[config.mk]
export PLATFORM = ihp-sg13g2
export DESIGN_NAME = lc2k_fetch_unit
export DESIGN_NICKNAME = d
export VERILOG_FILES = /design/src/rtl/lc2k_pkg.sv /design/src/rtl/lc2k_field_decode.sv /design/src/rtl/lc2k_fetch_unit.sv
export SDC_FILE = /design/constraint.sdc
export NUM_CORES = 1
export LEC_CHECK = 0
export BUFFER_PORTS_ARGS = -buffer_cell sg13g2_buf_2
export CAP_MARGIN = 20
export CORE_UTILIZATION = 55
export DETAILED_ROUTE_END_ITERATION = 10
export GPL_TIMING_DRIVEN = 0
export PLACE_DENSITY = 0.81
export SYNTH_ARGS = -nofsm -noshare
export SYNTH_HDL_FRONTEND = slang
export SYNTH_SLANG_ARGS = --single-unit
[constraint.sdc]
create_clock -name clk -period 2.8 [get_ports clk]
set_input_delay 0.42 -clock clk [delete_from_list [all_inputs] [get_ports clk]]
set_output_delay 0.42 -clock clk [all_outputs]
set_load 0.01 [all_outputs]
[src/rtl/lc2k_pkg.sv]
// Shared LC2K definitions: opcodes, instruction field positions and the
// fetch-unit state encoding.
package lc2k_pkg;

  localparam int unsigned XLEN = 32;

  localparam logic [2:0] OP_ADD  = 3'd0;
  localparam logic [2:0] OP_NOR  = 3'd1;
  localparam logic [2:0] OP_LW   = 3'd2;
  localparam logic [2:0] OP_SW   = 3'd3;
  localparam logic [2:0] OP_BEQ  = 3'd4;
  localparam logic [2:0] OP_JALR = 3'd5;
  localparam logic [2:0] OP_HALT = 3'd6;
  localparam logic [2:0] OP_NOOP = 3'd7;

  localparam int unsigned OPCODE_LSB = 22;
  localparam int unsigned REG_A_LSB  = 19;
  localparam int unsigned REG_B_LSB  = 16;
  localparam int unsigned DEST_LSB   = 0;
  localparam int unsigned OFFSET_LSB = 0;
  localparam int unsigned OFFSET_W   = 16;
  localparam int unsigned FIELD_W    = 3;

  typedef enum logic [1:0] {
    FETCH  = 2'd0,
    DECODE = 2'd1,
    HALTED = 2'd2
  } state_e;

  function automatic logic [XLEN-1:0] sign_ext_offset(input logic [OFFSET_W-1:0] off);
    return {{(XLEN-OFFSET_W){off[OFFSET_W-1]}}, off};
  endfunction

endpackage

[src/rtl/lc2k_field_decode.sv]
// Purely combinational split of an LC2K instruction word into its fields,
// with the 16-bit offset sign-extended to the full datapath width.
module lc2k_field_decode
  import lc2k_pkg::*;
(
  input  logic [XLEN-1:0]    ir,
  output logic [FIELD_W-1:0] opcode,
  output logic [FIELD_W-1:0] reg_a,
  output logic [FIELD_W-1:0] reg_b,
  output logic [FIELD_W-1:0] dest_reg,
  output logic [XLEN-1:0]    offset_ext
);

  // Bits above the opcode are architecturally unused in LC2K.
  logic unused_hi_bits;
  assign unused_hi_bits = ^ir[XLEN-1:OPCODE_LSB+FIELD_W];

  assign opcode     = ir[OPCODE_LSB +: FIELD_W];
  assign reg_a      = ir[REG_A_LSB  +: FIELD_W];
  assign reg_b      = ir[REG_B_LSB  +: FIELD_W];
  assign dest_reg   = ir[DEST_LSB   +: FIELD_W];
  assign offset_ext = sign_ext_offset(ir[OFFSET_LSB +: OFFSET_W]);

endmodule

[src/rtl/lc2k_fetch_unit.sv]
// LC2K multi-cycle fetch/decode stage: owns PC, IR and the retired-instruction
// counter, fetches over a req/ack handshake and selects the next PC on retire.
module lc2k_fetch_unit
  import lc2k_pkg::*;
#(
  parameter logic [31:0] RESET_PC = 32'd0,
  parameter int unsigned CNT_W    = 32
) (
  input  logic             clk,
  input  logic             reset,

  output logic             imem_req,
  output logic [31:0]      imem_addr,
  input  logic             imem_ack,
  input  logic [31:0]      imem_rdata,

  output logic             instr_valid,
  output logic [31:0]      pc_current,
  output logic [2:0]       opcode,
  output logic [2:0]       reg_a,
  output logic [2:0]       reg_b,
  output logic [2:0]       dest_reg,
  output logic [31:0]      offset_ext,

  input  logic             exec_done,
  input  logic             branch_taken,
  input  logic             jalr_taken,
  input  logic [31:0]      jalr_target,

  output logic             halted,
  output logic [CNT_W-1:0] instr_count
);

  state_e           state_q, state_d;
  logic [31:0]      pc_q, pc_d;
  logic [31:0]      ir_q, ir_d;
  logic [CNT_W-1:0] cnt_q, cnt_d;

  logic [31:0]      pc_seq;
  logic [31:0]      pc_branch;

  lc2k_field_decode u_field_decode (
    .ir         (ir_q),
    .opcode     (opcode),
    .reg_a      (reg_a),
    .reg_b      (reg_b),
    .dest_reg   (dest_reg),
    .offset_ext (offset_ext)
  );

  // All PC arithmetic wraps modulo 2^32 by construction of the 32-bit sums.
  assign pc_seq    = pc_q + 32'd1;
  assign pc_branch = pc_seq + offset_ext;

  // NOTE: every signal gets a default before the case so no path leaves one
  // unassigned; otherwise synthesis infers a latch to hold the old value.
  always_comb begin
    state_d = state_q;
    pc_d    = pc_q;
    ir_d    = ir_q;
    cnt_d   = cnt_q;

    unique case (state_q)
      FETCH: begin
        if (imem_ack) begin
          ir_d    = imem_rdata;
          state_d = DECODE;
        end
      end

      DECODE: begin
        if (exec_done) begin
          cnt_d = cnt_q + CNT_W'(1);
          if (opcode == OP_HALT) begin
            pc_d    = pc_seq;
            state_d = HALTED;
          end else begin
            state_d = FETCH;
            if (jalr_taken)        pc_d = jalr_target;
            else if (branch_taken) pc_d = pc_branch;
            else                   pc_d = pc_seq;
          end
        end
      end

      HALTED: begin
        state_d = HALTED;
      end

      default: begin
        state_d = FETCH;
      end
    endcase
  end

  // NOTE: state registers use non-blocking assignments so every flop samples
  // the pre-edge values; blocking here would create order-dependent races.
  always_ff @(posedge clk) begin
    if (reset) begin
      state_q <= FETCH;
      pc_q    <= RESET_PC;
      // NOTE: IR is cleared so the decode outputs read as zero out of reset;
      // it is a single register, not a memory, so the reset costs nothing.
      ir_q    <= '0;
      cnt_q   <= '0;
    end else begin
      state_q <= state_d;
      pc_q    <= pc_d;
      ir_q    <= ir_d;
      cnt_q   <= cnt_d;
    end
  end

  assign imem_req    = (state_q == FETCH);
  assign imem_addr   = pc_q;
  assign instr_valid = (state_q == DECODE);
  assign pc_current  = pc_q;
  assign halted      = (state_q == HALTED);
  assign instr_count = cnt_q;

endmodule

==> results of run 1 <==
logic make-up after synthesis:
family / Yosys count
other cells: 1
flops: 91
simple gates: 501
buf+inv: 189
xor+xnor: 85
mux: 23
compound gates: 232
how the worst min path moves through the flow:
stage | slack [ns] | depth (start not counted) | from | end
3_3_place_gp | 0.29 | 2 | ir_q[21] | ir_q[21]
6_report | 0.29 | 3 | imem_rdata[24] | ir_q[24]
3_5_place_dp | 0.29 | 2 | ir_q[18] | ir_q[18]
2_1_floorplan | 0.30 | 2 | ir_q[16] | ir_q[16]
5_1_grt | 0.27 | 3 | imem_rdata[23] | ir_q[23]
4_1_cts | 0.27 | 3 | imem_rdata[4] | ir_q[4]
power by group through the flow:
stage / combinational [mW] / clock, mW / sequential [mW]
final: 0.489 / 1.29 / 1.83
after global routing: 0.534 / 1.36 / 1.84
after CTS: 0.475 / 1.31 / 1.83
after detailed placement: 0.467 / 0 / 1.85
after global placement: 0.436 / 0 / 1.85
after floorplan: 0.273 / 0 / 1.85
cell type report:
type,instances,area share [%]
Timing Repair Buffer,298,14.5
Sequential cell,91,24.1
Multi-Input combinational cell,841,46.2
Buffer,151,6.43
Inverter,35,1.03
Clock buffer,17,4.05
Clock inverter,5,0.147
Tie cell,91,3.57
timing repair:
item | 4_1_cts | 5_1_grt
endpoints found under the hold margin | 0 | 0
pin swaps | 8 | 13
setup buffers | 11 | 19
resized for setup | 25 | 38
endpoints found under the setup margin | 23 | 18
per-layer routing:
layer | GRT usage [%] | routed length, um | up-vias
Metal5 | 0.0815 | 228 | -
Metal4 | 0.899 | 3710 | 38
Metal3 | 20.6 | 16900 | 572
Metal2 | 35.2 | 19900 | 4137
Metal1 | - | - | 4572
registers in the layout (all words and copies together) (netlist names):
register,flops
ir_q,25
instr_count,32
imem_addr,32
state_q,2
critical path, cell delays in order (launching register included):
cell and delay, ns:
sg13g2_dfrbpq_2 0.19, sg13g2_buf_2 0.09, sg13g2_buf_8 0.08, sg13g2_and3_2 0.19, sg13g2_buf_8 0.11, sg13g2_nor2_1 0.04
sg13g2_a221oi_1 0.17, sg13g2_buf_2 0.13, sg13g2_and2_2 0.11, sg13g2_a21o_1 0.11, sg13g2_buf_4 0.10, sg13g2_buf_4 0.11
sg13g2_nand3_1 0.11, sg13g2_a221oi_1 0.20, sg13g2_buf_2 0.17, sg13g2_buf_2 0.10, sg13g2_buf_1 0.08, sg13g2_and4_1 0.15
sg13g2_mux2_1 0.12, sg13g2_mux2_1 0.17, sg13g2_a21oi_1 0.08
cell usage after synthesis:
cell type	number	area, um2
sg13g2_or4_1	5	72.6
sg13g2_a21o_1	26	330
sg13g2_buf_4	5	72.6
sg13g2_nand3_1	43	390
sg13g2_nor2b_1	6	54.4
sg13g2_or2_1	22	200
sg13g2_and3_1	14	178
sg13g2_and2_1	37	336
sg13g2_nor3_2	1	16.3
sg13g2_and4_2	1	16.3
sg13g2_a21oi_1	88	798
sg13g2_nor3_1	38	345
sg13g2_nand3b_1	12	152
sg13g2_a221oi_1	17	247
sg13g2_nand2_1	141	1020
sg13g2_nor4_2	3	65.3
sg13g2_buf_1	129	936
sg13g2_mux2_1	23	417
sg13g2_buf_2	20	181
sg13g2_nand4_1	22	240
sg13g2_xor2_1	30	435
sg13g2_inv_1	35	191
sg13g2_xnor2_1	55	798
sg13g2_nor4_1	16	174
sg13g2_tiehi	1	7.26
sg13g2_nor2_2	1	10.9
sg13g2_nor2_1	105	762
sg13g2_and4_1	11	160
sg13g2_o21ai_1	69	626
sg13g2_dfrbpq_1	91	4460
sg13g2_nand2b_1	17	154
sg13g2_or3_1	6	76.2
sg13g2_a22oi_1	32	347
==> impl_metrics.tcl, run 1 <==
set metrics [dict create \
    outcome "finished, violations left" \
    violations "fanout limit" \
    cts_made_buffers 17 \
    layout-area-overhead-vs-synth_pct 29.7 \
    synthesis.instances 1122 \
    critical_path_type "register to register" \
    holdBufCountCts 0 \
    drcViolationCount 0 \
    number_of_nets_in_the_finished_design 1596 \
    synth-seq-cells 91 \
    place_congestion 0.552 \
    crit-reg2reg-launch "imem_addr[1]" \
    drt_first_pass_iters 5 \
    grt_pass1_wl_um 61000 \
    final.period_utilization_pct 97.5 \
    p_per_area_nw_per_um2 195 \
    total_leakage_power_nw 540 \
    worst_ir_drop_vdd_uv 6210 \
    arrival_ns 2.90 \
    global_route.usage.total_pct 13.8 \
    total_die_area_um2 38400 \
    synth_compound_gate_area_share_pct 16.5 \
    grt_max_degree 17 \
    final_cell_area_um2 18500 \
    clock.fmax_mhz 366 \
    routed_wirelength_um 40800 \
    ff_latch_area_um2 4460 \
    cts_tree "built" \
    sinks_on_the_clock_net 91 \
    clk-insertion-delay-late_ns 0.30 \
    finalCoreUtilization_pct 72.5 \
    synth-xor-area-share_pct 8.65 \
    detailroute.via_count 9319 \
    netlist-cell-type-count 33 \
    ctsHtreeMaxLevel 4 \
    reg2reg_depth 20 \
    min-delay-path-class "input port to register" \
    floorplan.io_pins 213 \
    antenna_found_initial 0 \
    synth.area.mux_share_pct 2.92 \
    report.final.slew_viol_count 0 \
    mappedNetlistArea_um2 14300 \
    hold_violations 0 \
    worst_setup_path_start_kind "register" \
    setup.worst_path.end_class "register" \
    die_w_um 196 \
    seq_power_share_pct 50.7 \
    wire_per_inst_um 26.7 \
    maxCapViolCount 0 \
    totalPowerFinal_mw 3.62 \
    post_syn_area_per_cell_um2 12.7 \
    setup_ws_ns 0.0709 \
    post-route-min-period_ns 2.73 \
    synth_seq_area_share_pct 31.2 \
    worst_setup_hold_path_clk_slew_ns 0.03 \
    globalRoute.totalOverflow 0 \
    num-fill-cells 1290 \
    postPlaceCellArea_um2 17200 \
    die_h_um 196 \
    multiInputGateArea_um2 8550 \
    clockBufferDepth 2 \
    final_layout_size_suffix_gt1_share_pct 19.1 \
    timing.hold.ws_ns 0.290 \
    max-slew-margin-rel_pct 79.8 \
    post_synthesis_simple_gate_area_fraction_pct 31.0 \
    intPower_mw 2.87 \
    place_inst 1480 \
    place_hpwl_um 32100 \
    tightestPinTransition_ns 0.506 \
    synth_comb_area_leader "simple AND/OR/NAND/NOR gates" \
    diode_count 0 \
    rows 42 \
    place_ws_ns -0.493 \
    fin_setup_tns_ns 0 \
    tapcell.inserted 0 \
    detail_route.vias_per_cell 6.09 \
    initial_core_util_pct 55.9 \
    critical_path_peak_fanout 8 \
    via_count_of_the_first_global_routing_pass 8769 \
    final_cell_mix "229 x sg13g2_buf_2, 203 x sg13g2_buf_1, 138 x sg13g2_nand2_1, 102 x sg13g2_nor2_1, 91 x sg13g2_tiehi" \
    clock-skew-final_ns 0.00601 \
    worst_r2r_end "imem_addr[30]" \
    synth-warning-count 1 \
    r2r_slack_ns 0.07 \
    power.share.clock_pct 35.8 \
    crit_required_ns 2.97 \
    finalNonFillerCells 1529 \
    endpoint "imem_addr[30]" \
    fanout_violations 1 \
    share_comb_of_total_power_pct 13.5 \
    net_switching_power_figure_mw 0.748 \
    final_common_cell "sg13g2_buf_2" \
    dr.first_iter.drc_count 905 \
    worst_setup_path_startpoint "imem_addr[1]" \
    port_buffers 202 \
    swShare_pct 20.7 \
    core_area_um2 25500 \
    setup_viol_count_final 0 \
    route.antenna.remaining_nets 0 \
    cts_root_buffer "sg13g2_buf_8" \
]
No activity file was read; power rests on OpenSTA's default activity.
==> inputs of run 2 (changes only) <==
--- a/config.mk
+++ b/config.mk
@@ -7,10 +7,10 @@
 export LEC_CHECK = 0
 export BUFFER_PORTS_ARGS = -buffer_cell sg13g2_buf_2
 export CAP_MARGIN = 20
-export CORE_UTILIZATION = 55
+export CORE_UTILIZATION = 57
 export DETAILED_ROUTE_END_ITERATION = 10
 export GPL_TIMING_DRIVEN = 0
-export PLACE_DENSITY = 0.81
+export PLACE_DENSITY = 0.84
 export SYNTH_ARGS = -nofsm -noshare
 export SYNTH_HDL_FRONTEND = slang
 export SYNTH_SLANG_ARGS = --single-unit
==> impl_metrics.tcl, run 2 (synthesis results as in run 1) <==
set metrics [dict create \
    fanout_violations 1 \
    outcome "finished, violations left" \
    final_layout_size_suffix_gt1_share_pct 19.1 \
    port_buffers 202 \
    timing.hold.ws_ns 0.292 \
    floorplan.io_pins 213 \
    clock.fmax_mhz 365 \
    holdBufCountCts 0 \
    worst_setup_hold_path_clk_slew_ns 0.03 \
    finalNonFillerCells 1533 \
    cts_made_buffers 17 \
    worst_setup_path_start_kind "register" \
    hold_violations 0 \
    intPower_mw 2.87 \
    clockBufferDepth 2 \
    diode_count 0 \
    final.period_utilization_pct 98.0 \
    critical_path_peak_fanout 8 \
    min-delay-path-class "input port to register" \
    initial_core_util_pct 58.3 \
    maxCapViolCount 0 \
    number_of_nets_in_the_finished_design 1600 \
    final_cell_mix "227 x sg13g2_buf_2, 205 x sg13g2_buf_1, 139 x sg13g2_nand2_1, 102 x sg13g2_nor2_1, 91 x sg13g2_tiehi" \
    drcViolationCount 0 \
    grt_pass1_wl_um 61000 \
    count_of_cells_along_the_worst_hold_path 3 \
    cts_root_buffer "sg13g2_buf_8" \
    power.share.clock_pct 35.8 \
    place_ws_ns -0.495 \
    layout-area-overhead-vs-synth_pct 30.0 \
    clock-skew-final_ns 0.0104 \
    sinks_on_the_clock_net 91 \
    crit_path_max_incr_delay_ns 0.21 \
    tapcell.inserted 0 \
    reg2reg_depth 21 \
    place_inst 1480 \
    seq_power_share_pct 50.6 \
    worst_hold_path.endpoint "ir_q[7]" \
    num-fill-cells 1163 \
    tightestPinTransition_ns 0.525 \
    wire_per_inst_um 26.8 \
    ctsHtreeMaxLevel 4 \
    cp_cell_instances "buf_8 -> buf_8 -> and3_1 -> buf_4 -> buf_8 -> nor2_1 -> a221oi_1 -> and2_1 -> a21o_1 -> buf_4 -> buf_4 -> nand3_1 -> a221oi_1 -> buf_2 -> buf_2 -> buf_4 -> nand3_1 -> buf_1 -> o21ai_1 -> mux2_1 -> o21ai_1" \
    detailroute.via_count 9410 \
    total_leakage_power_nw 482 \
    cts_tree "built" \
    cp_top_family "buffers and inverters" \
    dr.first_iter.drc_count 841 \
    crit_required_ns 2.98 \
    critical-path-top-cell-by-count "sg13g2_buf_4" \
    drt_first_pass_iters 5 \
    global_route.usage.total_pct 14.2 \
    fin_setup_tns_ns 0 \
    share_comb_of_total_power_pct 13.7 \
    place_congestion 0.544 \
    max-slew-margin-rel_pct 79.1 \
    route.antenna.remaining_nets 0 \
    critical_path_type "register to register" \
    core_area_um2 24500 \
    routed_wirelength_um 41100 \
    arrival_ns 2.92 \
    clk-insertion-delay-late_ns 0.30 \
    detail_route.vias_per_cell 6.14 \
    net_switching_power_figure_mw 0.753 \
    p_per_area_nw_per_um2 195 \
    die_h_um 193 \
    die_w_um 193 \
    globalRoute.totalOverflow 0 \
    worst_ir_drop_vdd_uv 5270 \
    crit-reg2reg-launch "imem_addr[0]" \
    min_from "imem_rdata[7]" \
    setup_ws_ns 0.0571 \
    via_count_of_the_first_global_routing_pass 8885 \
    crit_slowest_cell "sg13g2_dfrbpq_2" \
    place_hpwl_um 32000 \
    crit_buf_inv 10 \
    total_die_area_um2 37300 \
    grt_max_degree 17 \
    worst_r2r_end "imem_addr[24]" \
    r2r_slack_ns 0.06 \
    rows 41 \
    final_common_cell "sg13g2_buf_2" \
    post-route-min-period_ns 2.74 \
    antenna_found_initial 0 \
    setup.worst_path.end_class "register" \
    swShare_pct 20.8 \
    setup_viol_count_final 0 \
    report.final.slew_viol_count 0 \
    violations "fanout limit" \
]
run 2: cell count changes in the layout (fill, tap and decap cells not counted):
cell,delta
sg13g2_buf_2,-2
sg13g2_and2_1,+1
sg13g2_and3_1,+1
sg13g2_dfrbpq_1,-1
sg13g2_buf_4,+6
sg13g2_buf_8,-2
sg13g2_buf_1,+2
sg13g2_nand2_1,+1
sg13g2_nor4_1,-1
sg13g2_and3_2,-1
sg13g2_dfrbpq_2,+1
sg13g2_and2_2,-1
sg13g2_nor4_2,+1
sg13g2_nand2_2,-1
run 2: repair_timing:
item | CTS | global route
setup buffers | 11 | 22
pin swaps | 8 | 19
resized for setup | 20 | 43
endpoints found under the setup margin | 21 | 17
cloned | 0 | 0
hold endpoints to repair | 0 | 0
run 2: metal layers:
layer	part of all wire (%)	wire, um	GRT usage [%]
Metal2	48	19800	35.9
Metal3	42	17100	21.4
Metal4	9.6	3950	1.15
Metal5	0.52	213	0
run 2: worst register-to-register path: cells and delay by family, from the launching register on:
family / cells / stage delay [ns]
muxes: 1 / 0.19
and+or+nand+nor: 5 / 0.56
buffers and inverters: 10 / 1.02
DFF: 1 / 0.21
AOI/OAI and AO/OA: 5 / 0.67
run 2: through the flow:
step	cell area (um2)	total power [mW]	utilization, %
6_report	18600	3.62	75.8
5_1_grt	18600	3.74	75.8
4_1_cts	18200	3.62	74.3
3_5_place_dp	17200	2.32	70.4
3_3_place_gp	16800	2.28	68.5
2_1_floorplan	14900	2.12	-
run 2: worst max path at each step:
stage | from | end | slack, ns | depth (start not counted)
floorplan | exec_done | instr_count[30] | 0.36 | 13
global route | imem_addr[3] | imem_addr[16] | -0.05 | 19
global placement | imem_addr[0] | imem_addr[31] | -0.02 | 15
CTS | imem_addr[2] | imem_addr[17] | 0.004 | 20
finish | imem_addr[0] | imem_addr[24] | 0.06 | 21
detailed placement | imem_addr[0] | imem_addr[17] | -0.49 | 20
run 2: layout make-up:
| cell class | count | area, um2 | share of cell area (%) |
|---|---|---|---|
| Timing Repair Buffer | 301 | 2700 | 14.6 |
| Buffer | 152 | 1200 | 6.48 |
| Clock inverter | 5 | 27.2 | 0.147 |
| Inverter | 35 | 191 | 1.03 |
| Tie cell | 91 | 660 | 3.56 |
| Sequential cell | 91 | 4470 | 24.1 |
| Clock buffer | 17 | 749 | 4.04 |
| Multi-Input combinational cell | 841 | 8550 | 46.1 |
run 2: power groups by stage:
stage                     clock network, mW  logic [mW]  registers [mW]
after floorplan                           0       0.273            1.85
after CTS                              1.31       0.474            1.83
after global routing                   1.36       0.540            1.84
final                                  1.30       0.496            1.83
after detailed placement                  0       0.467            1.85
after global placement                    0       0.436            1.85
==> inputs of run 3 (changes only) <==
--- a/config.mk
+++ b/config.mk
@@ -11,6 +11,7 @@
 export DETAILED_ROUTE_END_ITERATION = 10
 export GPL_TIMING_DRIVEN = 0
 export PLACE_DENSITY = 0.84
+export RECOVER_POWER = 25
 export SYNTH_ARGS = -nofsm -noshare
 export SYNTH_HDL_FRONTEND = slang
 export SYNTH_SLANG_ARGS = --single-unit
==> impl_metrics.tcl, run 3 (synthesis results as in run 1) <==
set metrics [dict create \
    num-fill-cells 1193 \
    outcome "finished, violations left" \
    report.final.slew_viol_count 0 \
    wire_per_inst_um 26.9 \
    floorplan.io_pins 213 \
    die_w_um 193 \
    crit_path_max_incr_delay_ns 0.21 \
    layout-area-overhead-vs-synth_pct 29.3 \
    total_die_area_um2 37300 \
    clockBufferDepth 2 \
    sinks_on_the_clock_net 91 \
    setup_viol_count_final 0 \
    place_congestion 0.544 \
    clk-insertion-delay-late_ns 0.30 \
    diode_count 0 \
    finalCoreUtilization_pct 75.4 \
    cts_tree "built" \
    holdBufCountCts 0 \
    totalPowerFinal_mw 3.62 \
    via_count_of_the_first_global_routing_pass 8885 \
    final_common_cell "sg13g2_buf_1" \
    cp_cell_instances "buf_2 -> buf_4 -> nand3_1 -> buf_1 -> nor4_2 -> buf_2 -> buf_4 -> o21ai_1 -> o21ai_1 -> and3_1 -> nor3_1 -> a221oi_1 -> buf_2 -> buf_2 -> buf_4 -> nand3_1 -> buf_1 -> o21ai_1 -> mux2_1 -> o21ai_1" \
    port_buffers 202 \
    final_cell_area_um2 18500 \
    routed_wirelength_um 41200 \
    crit_required_ns 2.98 \
    core_area_um2 24500 \
    total_leakage_power_nw 480 \
    final.period_utilization_pct 97.6 \
    global_route.peak_usage_layer "Metal2" \
    clock.fmax_mhz 366 \
    grt_pass1_wl_um 61000 \
    globalRoute.totalOverflow 0 \
    critical_path_type "register to register" \
    number_of_nets_in_the_finished_design 1600 \
    critical_path_peak_fanout 8 \
    violations "fanout limit" \
    cts_root_buffer "sg13g2_buf_8" \
    globalRoutemetal3Util_pct 21.4 \
    dr.first_iter.drc_count 901 \
    p_per_area_nw_per_um2 196 \
    place_ws_ns -0.495 \
    setup_ws_ns 0.0677 \
    fanout_violations 1 \
    arrival_ns 2.91 \
    final_cell_mix "257 x sg13g2_buf_1, 175 x sg13g2_buf_2, 139 x sg13g2_nand2_1, 102 x sg13g2_nor2_1, 91 x sg13g2_tiehi" \
    worst_ir_drop_vdd_uv 5280 \
    die_h_um 193 \
    cp_top_family "buffers and inverters" \
    detail_route.vias_per_cell 6.13 \
    place_hpwl_um 32000 \
    drcViolationCount 0 \
    postPlaceCellArea_um2 17200 \
    grt_max_degree 17 \
    drt_first_pass_iters 5 \
    route.antenna.remaining_nets 0 \
    grtUsagemetal2_pct 35.9 \
    min-delay-path-class "input port to register" \
    tapcell.inserted 0 \
    detailroute.via_count 9394 \
    hold_violations 0 \
    post-route-min-period_ns 2.73 \
    rows 41 \
    clock-skew-final_ns 0.0105 \
    crit_buf_inv 9 \
    worst_setup_hold_path_clk_slew_ns 0.03 \
    timing.hold.ws_ns 0.292 \
    max-slew-margin-rel_pct 80.5 \
    maxCapViolCount 0 \
    crit_slowest_cell "sg13g2_dfrbpq_1" \
    antenna_found_initial 0 \
    worst_setup_path_start_kind "register" \
    setup.worst_path.end_class "register" \
    cts_made_buffers 17 \
    global_route.usage.total_pct 14.2 \
    initial_core_util_pct 58.3 \
    final_layout_size_suffix_gt1_share_pct 15.7 \
    tightestPinTransition_ns 0.488 \
    grt_util_metal4_pct 1.15 \
    ctsHtreeMaxLevel 4 \
]
[run 3: worst reg2reg max path, stage by stage, from the launching register on]
cell             delay (ns)
sg13g2_dfrbpq_1        0.21
sg13g2_buf_2           0.11
sg13g2_buf_4           0.12
sg13g2_nand3_1         0.14
sg13g2_buf_1           0.11
sg13g2_nor4_2          0.13
sg13g2_buf_2           0.12
sg13g2_buf_4           0.12
sg13g2_o21ai_1         0.13
sg13g2_o21ai_1         0.13
sg13g2_and3_1          0.15
sg13g2_nor3_1          0.05
sg13g2_a221oi_1        0.19
sg13g2_buf_2           0.15
sg13g2_buf_2           0.10
sg13g2_buf_4           0.12
sg13g2_nand3_1         0.11
sg13g2_buf_1           0.10
sg13g2_o21ai_1         0.05
sg13g2_mux2_1          0.19
sg13g2_o21ai_1         0.08
[run 3: power by group]
part	switching, mW	internal (mW)
sequential	0.0226	1.81
combinational	0.297	0.195
clock	0.435	0.861
[run 3: through the flow]
stage | TNS [ns] | std cells
after floorplan | 0 | 1212
after global placement | -0.0206 | 1414
after detailed placement | -6.74 | 1480
after CTS | 0 | 1513
after global routing | -0.209 | 1533
final | 0 | 1533
[run 3: final timing paths]
path	from	endpoint	slack (ns)	cells after the start
worst max-delay path	imem_addr[10]	imem_addr[24]	0.07	20
worst min-delay path	imem_rdata[7]	ir_q[7]	0.29	3
worst max register to register	imem_addr[10]	imem_addr[24]	0.07	20
worst min register to register	ir_q[17]	ir_q[17]	0.30	2
[run 3: layout make-up]
cell class,instances,area (um2),area share [%]
plain buffers,152,1200,6.52
tie cells,91,660,3.58
inverters,35,191,1.03
clock buffers,17,749,4.06
clock inverters,5,27.2,0.147
multi-input cells,841,8550,46.3
repair buffers,301,2610,14.1
flip-flops and latches,91,4470,24.2
[run 3: layer usage]
layer	wire [um]	vias to the layer above
Metal1	-	4577
Metal2	20000	4199
Metal3	17300	594
Metal4	3840	24
Metal5	116	-
[run 3: repair_timing]
action,in CTS,in global routing
pin swaps,8,19
endpoints found under the setup margin,21,17
gates resized for setup,20,43
cloned,0,0
setup buffers,11,22
